<file path="config.mk">
export PLATFORM = asap7
export DESIGN_NAME = hazard_ctrl
export DESIGN_NICKNAME = d
export VERILOG_FILES = /design/src/rtl/aww_types_pkg.sv /design/src/rtl/hazard_perf_cnt.sv /design/src/rtl/hazard_ctrl.sv
export SDC_FILE = /design/constraint.sdc
export NUM_CORES = 1
export LEC_CHECK = 0
export BUFFER_PORTS_ARGS = -buffer_cell BUFx2_ASAP7_75t_R
export CORE_MARGIN = 1
export CORE_UTILIZATION = 45
export CORNER = WC
export DETAILED_ROUTE_END_ITERATION = 10
export PLACE_DENSITY = 0.78
export SYNTH_ARGS = -nofsm -noshare
export SYNTH_HDL_FRONTEND = slang
export SYNTH_SLANG_ARGS = --single-unit
export TNS_END_PERCENT = 10
</file>
<file path="constraint.sdc">
# times in ps, capacitances in fF
create_clock -name CLK -period 352 [get_ports CLK]
set_clock_uncertainty 15 [all_clocks]
set_input_delay 17.6 -clock CLK [delete_from_list [all_inputs] [get_ports CLK]]
set_output_delay 17.6 -clock CLK [all_outputs]
set_load 5 [all_outputs]
</file>
<file path="src/rtl/aww_types_pkg.sv">
// aww_types_pkg: shared pipeline stall encoding, hazard FSM states and constants
package aww_types_pkg;
  typedef enum logic [2:0] {
    NO_STALL    = 3'd0,
    IFID_STALL  = 3'd1,
    IDEX_STALL  = 3'd2,
    EXMEM_STALL = 3'd3,
    FULL_STALL  = 3'd4
  } pipe_stall_t;

  typedef enum logic [1:0] {
    RUN      = 2'd0,
    MUL_BUSY = 2'd1,
    HALTED   = 2'd2
  } hazard_state_t;

  localparam int REG_ZERO = 0;
endpackage

</file>
<file path="src/rtl/hazard_perf_cnt.sv">
// hazard_perf_cnt: 32-bit event counter with enable that saturates at all-ones
module hazard_perf_cnt (
  input  logic        CLK,
  input  logic        nRST,
  input  logic        en,
  output logic [31:0] count
);
  // count enabled cycles, holding at all-ones once reached
  always_ff @(posedge CLK or negedge nRST)
    if (!nRST) count <= '0;
    else if (en && count != '1) count <= count + 32'd1;
endmodule

</file>
<file path="src/rtl/hazard_ctrl.sv">
// hazard_ctrl: stall/flush controller for the pipeline register bank and PC.
// Optional macro HAZARD_PERF_EN adds stall_cycles/flush_count performance counters.
module hazard_ctrl
  import aww_types_pkg::*;
#(
  parameter int MUL_LAT = 4,
  parameter int REG_W   = 5
) (
  input  logic             CLK,
  input  logic             nRST,
  input  logic             ihit,
  input  logic             dmem_req,
  input  logic             dhit,
  input  logic             idex_memread,
  input  logic [REG_W-1:0] idex_rd,
  input  logic [REG_W-1:0] ifid_rs,
  input  logic [REG_W-1:0] ifid_rt,
  input  logic             idex_mul,
  input  logic             branch_taken,
  input  logic             jump,
  input  logic             memwb_halt,
  output pipe_stall_t      pipe_stall,
  output logic             ifid_FLUSH,
  output logic             idex_FLUSH,
  output logic             pc_WEN,
  output logic             halted
`ifdef HAZARD_PERF_EN
  ,
  output logic [31:0]      stall_cycles,
  output logic [31:0]      flush_count
`endif
);
  localparam int CW = $clog2(MUL_LAT) + 1;
  localparam logic [CW-1:0] MUL_INIT = CW'(MUL_LAT > 1 ? MUL_LAT - 2 : 0);
  localparam logic MUL_EN = MUL_LAT > 1;

  hazard_state_t state, state_nx;
  logic [CW-1:0] mul_cnt, mul_cnt_nx;
  logic full, mul_active, load_use;

  // state and multiply counter registers
  always_ff @(posedge CLK or negedge nRST)
    if (!nRST) begin
      state   <= RUN;
      mul_cnt <= '0;
    end else begin
      state   <= state_nx;
      mul_cnt <= mul_cnt_nx;
    end

  // stall priority, redirect flushes and PC write enable
  always_comb begin
    full       = state == HALTED || (dmem_req && !dhit);
    mul_active = (state == RUN && idex_mul && MUL_EN) || (state == MUL_BUSY && mul_cnt != '0);
    load_use   = idex_memread && idex_rd != REG_W'(REG_ZERO) && (idex_rd == ifid_rs || idex_rd == ifid_rt);
    pipe_stall = full ? FULL_STALL : mul_active ? EXMEM_STALL : load_use ? IDEX_STALL : !ihit ? IFID_STALL : NO_STALL;
    idex_FLUSH = branch_taken && (pipe_stall == NO_STALL || pipe_stall == IFID_STALL);
    ifid_FLUSH = (branch_taken || jump) && pipe_stall == NO_STALL;
    pc_WEN     = pipe_stall == NO_STALL || (pipe_stall == IFID_STALL && branch_taken);
    halted     = state == HALTED;
  end

  // next state: halt wins, a full stall freezes the multiply sequence
  always_comb begin
    state_nx   = state;
    mul_cnt_nx = mul_cnt;
    if (state != HALTED && memwb_halt) state_nx = HALTED;
    else if (!full) begin
      if (state == RUN && idex_mul && MUL_EN) begin
        state_nx   = MUL_BUSY;
        mul_cnt_nx = MUL_INIT;
      end else if (state == MUL_BUSY) begin
        state_nx   = mul_cnt != '0 ? MUL_BUSY : RUN;
        mul_cnt_nx = mul_cnt != '0 ? mul_cnt - CW'(1) : mul_cnt;
      end
    end
  end

`ifdef HAZARD_PERF_EN
  hazard_perf_cnt u_stall_cnt (
    .CLK   (CLK),
    .nRST  (nRST),
    .en    (pipe_stall != NO_STALL && state != HALTED),
    .count (stall_cycles)
  );

  hazard_perf_cnt u_flush_cnt (
    .CLK   (CLK),
    .nRST  (nRST),
    .en    (ifid_FLUSH || idex_FLUSH),
    .count (flush_count)
  );
`endif
endmodule

</file>
---- After elaboration in Yosys (flattened, before gate mapping) ----
Cells that the tools add are included.
operators by class
  add/sub/neg operators ................... 1
  multipliers ............................. 0
  div/mod/pow operators ................... 0
  $lt $le $gt $ge ......................... 0
  equality and inequality tests ........... 7
  shift operators ......................... 0
  mux-type cells .......................... 12
  bitwise operators ....................... 2
  reductions and logical operators ........ 25
operator list
  operator               count
  $mux W2                6
  $mux W3                4
  $eq A5 B5 Y1           2
  $logic_and A1 B1 Y1    9
  $logic_or A1 B1 Y1     6
  $reduce_bool A3 Y1     2
  $reduce_bool A5 Y1     1
  $reduce_and A4 Y1      1
  $reduce_bool A2 Y1     2
  $eq A3 B1 Y1 const B   1
  $logic_not A3 Y1       1
  $sub A3 B1 Y3 const B  1
  $eq A2 B1 Y1 const B   1
  $eq A2 B2 Y1 const B   1
  $logic_not A2 Y1       1
  $mux W1                2
  $ne A2 B1 Y1 const B   1
  $ne A2 B2 Y1 const B   1
  $not A1 Y1             2
  $reduce_and A2 Y1      1
  $logic_not A1 Y1       1
word-level totals
  flip-flop bits (word level) ............. 5
  bits in latches ......................... 0
  bits in writable memories ............... 0
  memory bits (read-only) ................. 0
  input bits .............................. 25
  output and inout port bits .............. 7
  logic and storage cells ................. 49
  memories ................................ 0

---- Longest topological paths before layout ----
Gate-level depths: netlist (run 1).
  word-level depth ........................ 9
  gate-level depth with buffers ........... 4
  gate-level depth less buffers ........... 4

---- Worst setup path before layout (run 1) ----
Ideal clock, no wire load.
  path type ............................... flip-flop to output port
  from .................................... register mul_cnt[1]
  to ...................................... output idex_FLUSH
  data arrival time ....................... 298.5 ps
  setup slack ............................. 20.9 ps
  stages on the path, launching flop included .. 5
  cells stage by stage .................... DFFASRHQNx1 > NAND2x1 > OR3x1 > NAND2x1 > AND4x2
between the ends
  cells in the longest elaborated chain, start to end .. 8
  elaborated cells on any way between the ends .. 9
  classes of those cells .................. eq/ne: 1; mux: 2; reduce/logical: 6
ends and longest elaborated chain
  item                                                     RTL line           RTL
  from (decl)                                              hazard_ctrl.sv:38  logic [CW-1:0] mul_cnt, mul_cnt_nx;
  from (signal assigned)                                   hazard_ctrl.sv:48  mul_cnt <= mul_cnt_nx;
  $reduce_bool A3 Y1 *                                     hazard_ctrl.sv:54  mul_active = (state == RUN && idex_mul && MUL_EN) || (state == MUL_BUSY && mul_cnt != '0);
  $logic_and A1 B1 Y1 *                                    hazard_ctrl.sv:54
  $logic_or A1 B1 Y1 *                                     hazard_ctrl.sv:54
  $mux W2 *                                                hazard_ctrl.sv:56  pipe_stall = full ? FULL_STALL : mul_active ? EXMEM_STALL : load_use ? IDEX_STALL : !ihit ? IFID_STALL : NO_ST ...
  $mux W3 *                                                hazard_ctrl.sv:56
  $eq A3 B1 Y1 / $logic_not A3 Y1 (equally long branches)  hazard_ctrl.sv:57  idex_FLUSH = branch_taken && (pipe_stall == NO_STALL || pipe_stall == IFID_STALL);
  $logic_or A1 B1 Y1 *                                     hazard_ctrl.sv:57
  $logic_and A1 B1 Y1 *                                    hazard_ctrl.sv:57
  to (decl)                                                hazard_ctrl.sv:24  output logic idex_FLUSH,
Mark *: on every way between the ends. The rest lies on a longest branch, timed or not.

---- Worst setup path after layout (run 1) ----
  from .................................... register mul_cnt[1]
  to ...................................... output pipe_stall[0]
between the ends
  cells in the longest elaborated chain, start to end .. 5
ends and longest elaborated chain
  item                 RTL line           RTL
  $reduce_bool A3 Y1   hazard_ctrl.sv:54
  $logic_and A1 B1 Y1  hazard_ctrl.sv:54
  $logic_or A1 B1 Y1   hazard_ctrl.sv:54
  $mux W2              hazard_ctrl.sv:56
  $mux W3              hazard_ctrl.sv:56
  to (decl)            hazard_ctrl.sv:22  output pipe_stall_t pipe_stall,
Every way passes these cells.

==> key figures, run 1 <==
Power and ir drop
  • Pwr dens: between 3000 and 4000 mW/mm²
  • Leak pwr: about 170 nW
  • Worst vdd ir: just under 2000 µV

Clock tree
  • Worst-path clk slew: ~21 ps
  • Clock Sinks: 5
  • CTS buffer count: 3
  • Worst-skew pair later-pin latency: around 54 ps
  • Htree depth: 1
  • CTS tree: done
  • Clk root buf: BUFx2
  • Max Root-Sink Buffers: 2

Cells and area
  • Fillers: about 90
  • Commonest non-fill, non-tap cell in the layout: BUFx2
  • Cell area after layout: 12.76 µm²
  • Commonest non-fill, non-tap cells in the layout: BUFx2, INVx1, XOR2x2
  • Area grow syn2layout: 63.24%
  • Share of cells above drive strength 1: 0.6161
  • Final core occ: 0.7675
  • FF+latch area: 1.895 µm²
  • Ant diodes: 0
  • Multi-input logic area: about 5.5 µm²
  • Final nets: 138
  • Finished Layout Cells: 142

Timing
  • Final worst slack: -32.85 ps
  • Final Cycle Share: 1.093
  • Setup violators final: 5
  • Slew at the pin closest to its max-slew limit: between 60 and 70 ps
  • Hold Fails Final Rpt: 0
  • Fmax: 2598 MHz
  • RSZ-0062 raised after global routing: true
  • Min cycle time layout: just under 400 ps
  • Fin. max-slew vios: 0
  • Slew margin rel.: 0.7949

Synth
  • Mapped Area: just under 8 µm²
  • Syn avg cell area: between 0.1 and 0.15 µm²
  • Area leader, netlist: DFFASRHQNx1
  • Ys Warns: 1
  • Async SR Flop Fraction: 1.000
  • Primary FF master, synth: DFFASRHQNx1
  • Synth cell types: 25
  • Post-synthesis sequential area ratio: 0.2425
  • Synthesized flop and latch total: 5
  • Share of the synthesized area in the top cell type: 0.2425
  • Leading post-synthesis cells by cell area: DFFASRHQNx1, XOR2x2, NAND2x1
  • Synthesized instance count: approximately 60

Critical path
  • Crit Path Category: flip-flop to output port
  • CP delay by family, top: simple AND/OR/NAND/NOR gates
  • Critical path buffer and inverter count: 1
  • Crit path launch type: flip-flop
  • CP required: approximately 320 ps
  • WP data arrival: roughly 350 ps
  • Crit Path Max Fanout: 3
  • Crit-path slowest cell: DFFASRHQNx1
  • CP cell instances: NAND2x1 -> OR3x1 -> AO221x1 -> AND3x2 -> BUFx6f
  • CP Capture Type: output port
  • Max stage delay on crit path: 96 ps

Routing
  • Mean number of vias per cell: ~5.3
  • DRT antenna net count: 0
  • Total wire length: 178 µm
  • TritonRoute pass-1 iters: 2
  • M3 Wirelength: 88 µm
  • Vias: between 700 and 800
  • DRT iter0 DRCs: 22
  • M2 WL: 51 µm
  • M4 wire len: roughly 26 µm
  • DRC viols: 0
  • Wire length per cell: 1.254 µm

Die
  • Cell Rows: 15
  • I/O Pins: 32
  • Core region area: around 17 µm²
  • Die area: about 38 µm²
  • Die Span Y: roughly 6.2 µm
  • Die width: a little over 6 µm
  • Initial core utilization: 0.4702

Job
  • Max cap viols: 0

Place
  • IO Port Bufs: 31
  • Post-DP HPWL: 154.7 µm
  • Placed cells: 132
  • GPL Wtd Cong: a little over 0.5
  • Placed cell areas: ~12 µm²

GRT
  • Largest net degree at the start of global routing: 6
  • Vias in the first global route: 779
  • GRT Residual Overflow: 0
  • Gr usage total: 0.06235
  • First-pass GRT wire length: approximately 280 µm

Outcome
  • Outcome: finished with violations
  • Failing checks: setup timing

Worst hold path
  • Hold Path Class: primary input to flip-flop
[cells in the mapped netlist, types with 2 or more instances]
cell type,n
AO21x1,2
OR5x1,3
OA21x2,5
AND3x2,2
OR3x1,2
AND4x2,2
XOR2x2,8
DFFASRHQNx1,5
NAND2x1,6
XOR2x1,2
AOI21x1,3
INVx1,8
[area by class of cell]
cell class	instances	area share
clock buffers	4	0.03314
inverters	8	0.02743
repair buffers	44	0.2731
well taps	30	0.06857
tie cells	5	0.01714
multi-input cells	46	0.4320
flip-flops and latches	5	0.1486
[where the power goes]
group	switching, mW	internal, mW	total (mW)
clock network	0.00613	0.0160	0.0221
registers	0.000199	0.00940	0.00961
logic	0.00532	0.00810	0.0136
[registers in the layout, indices dropped and copies added (netlist names)]
name	flops
mul_cnt	3
state	2
[stage by stage]
step / worst slack, ps / setup TNS (ps) / hold WS, ps / power [mW]
CTS: -31.77 / -129.0 / 8.428 / 0.04532
detailed placement: 11.12 / 0 / 0.3486 / 0.02271
global placement: 11.63 / 0 / 0.2114 / 0.02258
finish: -32.85 / -121.9 / 11.43 / 0.04528
global route: -44.60 / -191.6 / 10.92 / 0.04671
floorplan: 20.87 / 0 / -25.65 / 0.01661
[timing repair]
item / in CTS / in global routing
hold buffers: 4 / 0
pin swaps: 2 / 4
setup buffers: 2 / 0
endpoints found under the hold margin: 7 / 0
gates resized for setup: 13 / 1
endpoints found under the setup margin: 6 / 6
[routing by layer]
metal  GRT usage  up-vias  share of wire
M1             -      311              -
M2        0.1012      354           0.29
M3        0.1293       63           0.49
M4       0.04374       20           0.15
M5       0.03277        0          0.067
M6             0        0              0
M7             0        -              0
[path summary, 6_finish.rpt]
check                      slack, ps       start       endpoint  cells after the start
setup / recovery                 -33  mul_cnt[1]  pipe_stall[0]                      5
hold / removal                    11  memwb_halt       state[0]                      4
setup reg to reg                  20    state[0]     mul_cnt[2]                      5
hold reg to reg                   88  mul_cnt[2]     mul_cnt[2]                      2
max in group asynchronous        291        nRST       state[1]                      4
min in group asynchronous         14        nRST       state[0]                      4
[kinds of logic (layout without fill, tap and decap cells)]
logic type	count (synthesis)	in the layout	share of synthesized area
buf+inv	9	56	0.05410
xor+xnor	10	10	0.2090
flops	5	5	0.2425
simple gates	21	21	0.2724
compound gates	15	15	0.2164
other cells	1	5	0.005597
[worst register-to-register path, stage by stage (launching register included)]
cell and delay, ps:
DFFASRHQNx1 96, INVx1 24, OA21x2 48, BUFx2 36, NAND2x1 39, OA21x2 46
Power figures use the tool's default switching activity.
==> run 2, diff against run 1 <==
--- a/config.mk
+++ b/config.mk
@@ -10,7 +10,9 @@
 export CORE_UTILIZATION = 45
 export CORNER = WC
 export DETAILED_ROUTE_END_ITERATION = 10
+export GPL_TIMING_DRIVEN = 0
 export PLACE_DENSITY = 0.78
+export SETUP_SLACK_MARGIN = 40.0
 export SYNTH_ARGS = -nofsm -noshare
 export SYNTH_HDL_FRONTEND = slang
 export SYNTH_SLANG_ARGS = --single-unit
==> run 2 against run 1 <==
  * The run still ends with setup timing unresolved
  * Die area unchanged
  * Non-clock buffer count increased by 2
  * Register-to-register slack improved by 7 ps
  * Via count rose by 2.3%
  * Largest cell class unchanged
  * Core utilization grew 1.2 points
  * Hold slack better by 1.3 ps
  * Maximum frequency rose by 1.3%
  * Clock-buffer cell count is the same
  * Cell area is 1.6% higher
  * First-iteration DRC count fell by 73%
==> key figures, run 2 (synthesis gave the netlist of run 1 again) <==
GRT
  • Vias in the first global route: 802 (+3.0%)
  • First-pass GRT wire length: 299 µm (+5.7%)
  • Largest net degree at the start of global routing: 6 (unchanged)
  • Gr usage total: 0.06317 (+0.0008230)
  • GRT Residual Overflow: 0 (unchanged)

Cells and area
  • Fillers: 95 (+3.3%)
  • Ant diodes: 0 (unchanged)
  • Final nets: 140 (+1.4%)
  • Final core occ: 0.7798 (+0.01228)
  • Commonest non-fill, non-tap cells in the layout: BUFx2, XOR2x2, INVx1
  • Cell area after layout: 12.96 µm² (+1.6%)
  • FF+latch area: 1.895 µm² (unchanged)
  • Largest registers: mul_cnt: 3 flops, state: 2 flops
  • Max FFs per register: 3 (unchanged)
  • Multi-input logic area: 5.511 µm² (unchanged)
  • Share of cells above drive strength 1: 0.6316 (+0.01551)
  • Largest register by flop count: mul_cnt
  • Finished Layout Cells: 144 (+1.4%)
  • Commonest non-fill, non-tap cell in the layout: BUFx2
  • Area grow syn2layout: 65.86%

Routing
  • Wire length per cell: 1.215 µm (-3.1%)
  • Mean number of vias per cell: 5.313 (+0.85%)
  • DRT antenna net count: 0 (unchanged)
  • TritonRoute pass-1 iters: 3 (+1)
  • DRC viols: 0 (unchanged)
  • Vias: 765 (+2.3%)
  • Total wire length: 175 µm (-1.7%)
  • DRT iter0 DRCs: 6 (-73%)

Worst hold path
  • Hold Path Class: primary input to asynchronous set/reset pin

Place
  • IO Port Bufs: 31 (unchanged)
  • Placed cell areas: 11.12 µm² (-3.8%)
  • Placed cells: 126 (-4.5%)
  • Post-DP HPWL: 139.1 µm (-10%)
  • GPL Wtd Cong: 0.4889 (-5.3%)

Critical path
  • WP data arrival: 347 ps (-5 ps)
  • Crit Path Max Fanout: 4 (+1)
  • CP cell instances: NAND2x1 -> OR3x1 -> NAND2x1 -> AND4x2 -> BUFx6f
  • CP Capture Type: output port
  • Crit Path Category: flip-flop to output port
  • Cell repeated most along the worst path: NAND2x1
  • Critical path buffer and inverter count: 1 (unchanged)
  • Crit-path slowest cell: DFFASRHQNx1
  • CP delay by family, top: simple AND/OR/NAND/NOR gates
  • Max stage delay on crit path: 90 ps (-6 ps)
  • CP required: 319 ps (about the same)
  • Crit path launch type: flip-flop

Outcome
  • Failing checks: setup timing
  • Outcome: finished with violations

Timing
  • Fin. max-slew vios: 0 (unchanged)
  • Hold slack: 12.77 ps (+1.339 ps)
  • Final Cycle Share: 1.079 (-0.01442)
  • RSZ-0062 raised after global routing: true
  • Slew at the pin closest to its max-slew limit: 76.93 ps (+11.30 ps)
  • Final worst slack: -27.77 ps (+5.077 ps)
  • Fmax: 2633 MHz (+1.3%)
  • Setup violators final: 6 (+1)
  • Setup TNS: -104.4 ps (+17.51 ps)
  • Slew margin rel.: 0.7596 (-0.03530)
  • Min cycle time layout: 379.8 ps (-5.077 ps)
  • Hold Fails Final Rpt: 0 (unchanged)

Die
  • Die Span Y: 6.167 µm (unchanged)
  • Die area: 38.03 µm² (unchanged)
  • Initial core utilization: 0.4702 (unchanged)
  • Die width: 6.167 µm (unchanged)
  • Cell Rows: 15 (unchanged)
  • Core region area: 16.62 µm² (unchanged)
  • I/O Pins: 32 (unchanged)

Clock tree
  • Clk root buf: BUFx2
  • CTS tree: done
  • CTS buffer count: 3 (unchanged)
  • Htree depth: 1 (unchanged)
  • Max Root-Sink Buffers: 2 (unchanged)
  • Worst-skew pair later-pin latency: 51 ps (-2 ps)
  • Clock Sinks: 5 (unchanged)
  • Worst-path clk slew: 17 ps (-4 ps)

Power and ir drop
  • Worst vdd ir: 743.1 µV (-61%)
  • Pwr dens: 2846 mW/mm² (-20%)
  • Leak pwr: 176.2 nW (+5.1%)

Job
  • Max cap viols: 0 (unchanged)
run 2: routing by layer:
| metal | GRT usage | up-vias | routed length [µm] |
|---|---|---|---|
| M1 | - | 313 | - |
| M2 | 0.1206 | 390 | 58 |
| M3 | 0.1240 | 41 | 79 |
| M4 | 0.02364 | 19 | 19 |
| M5 | 0.04005 | 2 | 17 |
| M6 | 0.005495 | 0 | 0 |
| M7 | 0 | - | 0 |
run 2: per-stage QoR:
step           setup WS (ps)  total power [mW]
2_1_floorplan          20.87           0.01661
3_3_place_gp          -13.18           0.02193
3_5_place_dp          -13.89           0.02204
4_1_cts               -29.12           0.03678
5_1_grt               -36.97           0.03814
6_report              -27.77           0.03688
run 2: repair_timing:
item / 4_1_cts / 5_1_grt
hold buffers: 4 / 0
pin swaps: 8 / 6
hold endpoints to repair: 7 / 0
setup buffers: 8 / 2
resized for setup: 19 / 2
setup endpoints to repair: 10 / 9
run 2: area by class of cell:
type / count / share of cell area
multi-input combinational: 46 / 0.4252
timing repair buffer: 45 / 0.2868
sequential: 5 / 0.1462
tap: 30 / 0.06749
inverter: 8 / 0.02812
clock buffer: 4 / 0.02250
tie: 5 / 0.01687
buffer: 1 / 0.006749
run 2: worst register-to-register path, stage delays in order, from the launching register on:
cell	delay (ps)
DFFASRHQNx1	100
BUFx3	41
BUFx2	35
NAND3x1	37
NAND2x1	21
INVx1	14
OA21x2	30
run 2: worst paths after layout:
path	from	endpoint	slack (ps)	depth (start not counted)
max in group asynchronous	nRST	mul_cnt[1]	292	4
max	mul_cnt[1]	ifid_FLUSH	-28	5
min reg2reg	mul_cnt[2]	mul_cnt[2]	89	2
min	nRST	state[0]	13	4
min in group CLK	memwb_halt	state[0]	16	4
max reg2reg	state[0]	mul_cnt[2]	27	6
run 2: report_power, final:
group          internal (mW)  total, mW  switching [mW]
combinational        0.00801     0.0135         0.00534
clock                0.00883     0.0137         0.00490
sequential           0.00942    0.00964        0.000211
total                 0.0263     0.0369          0.0104
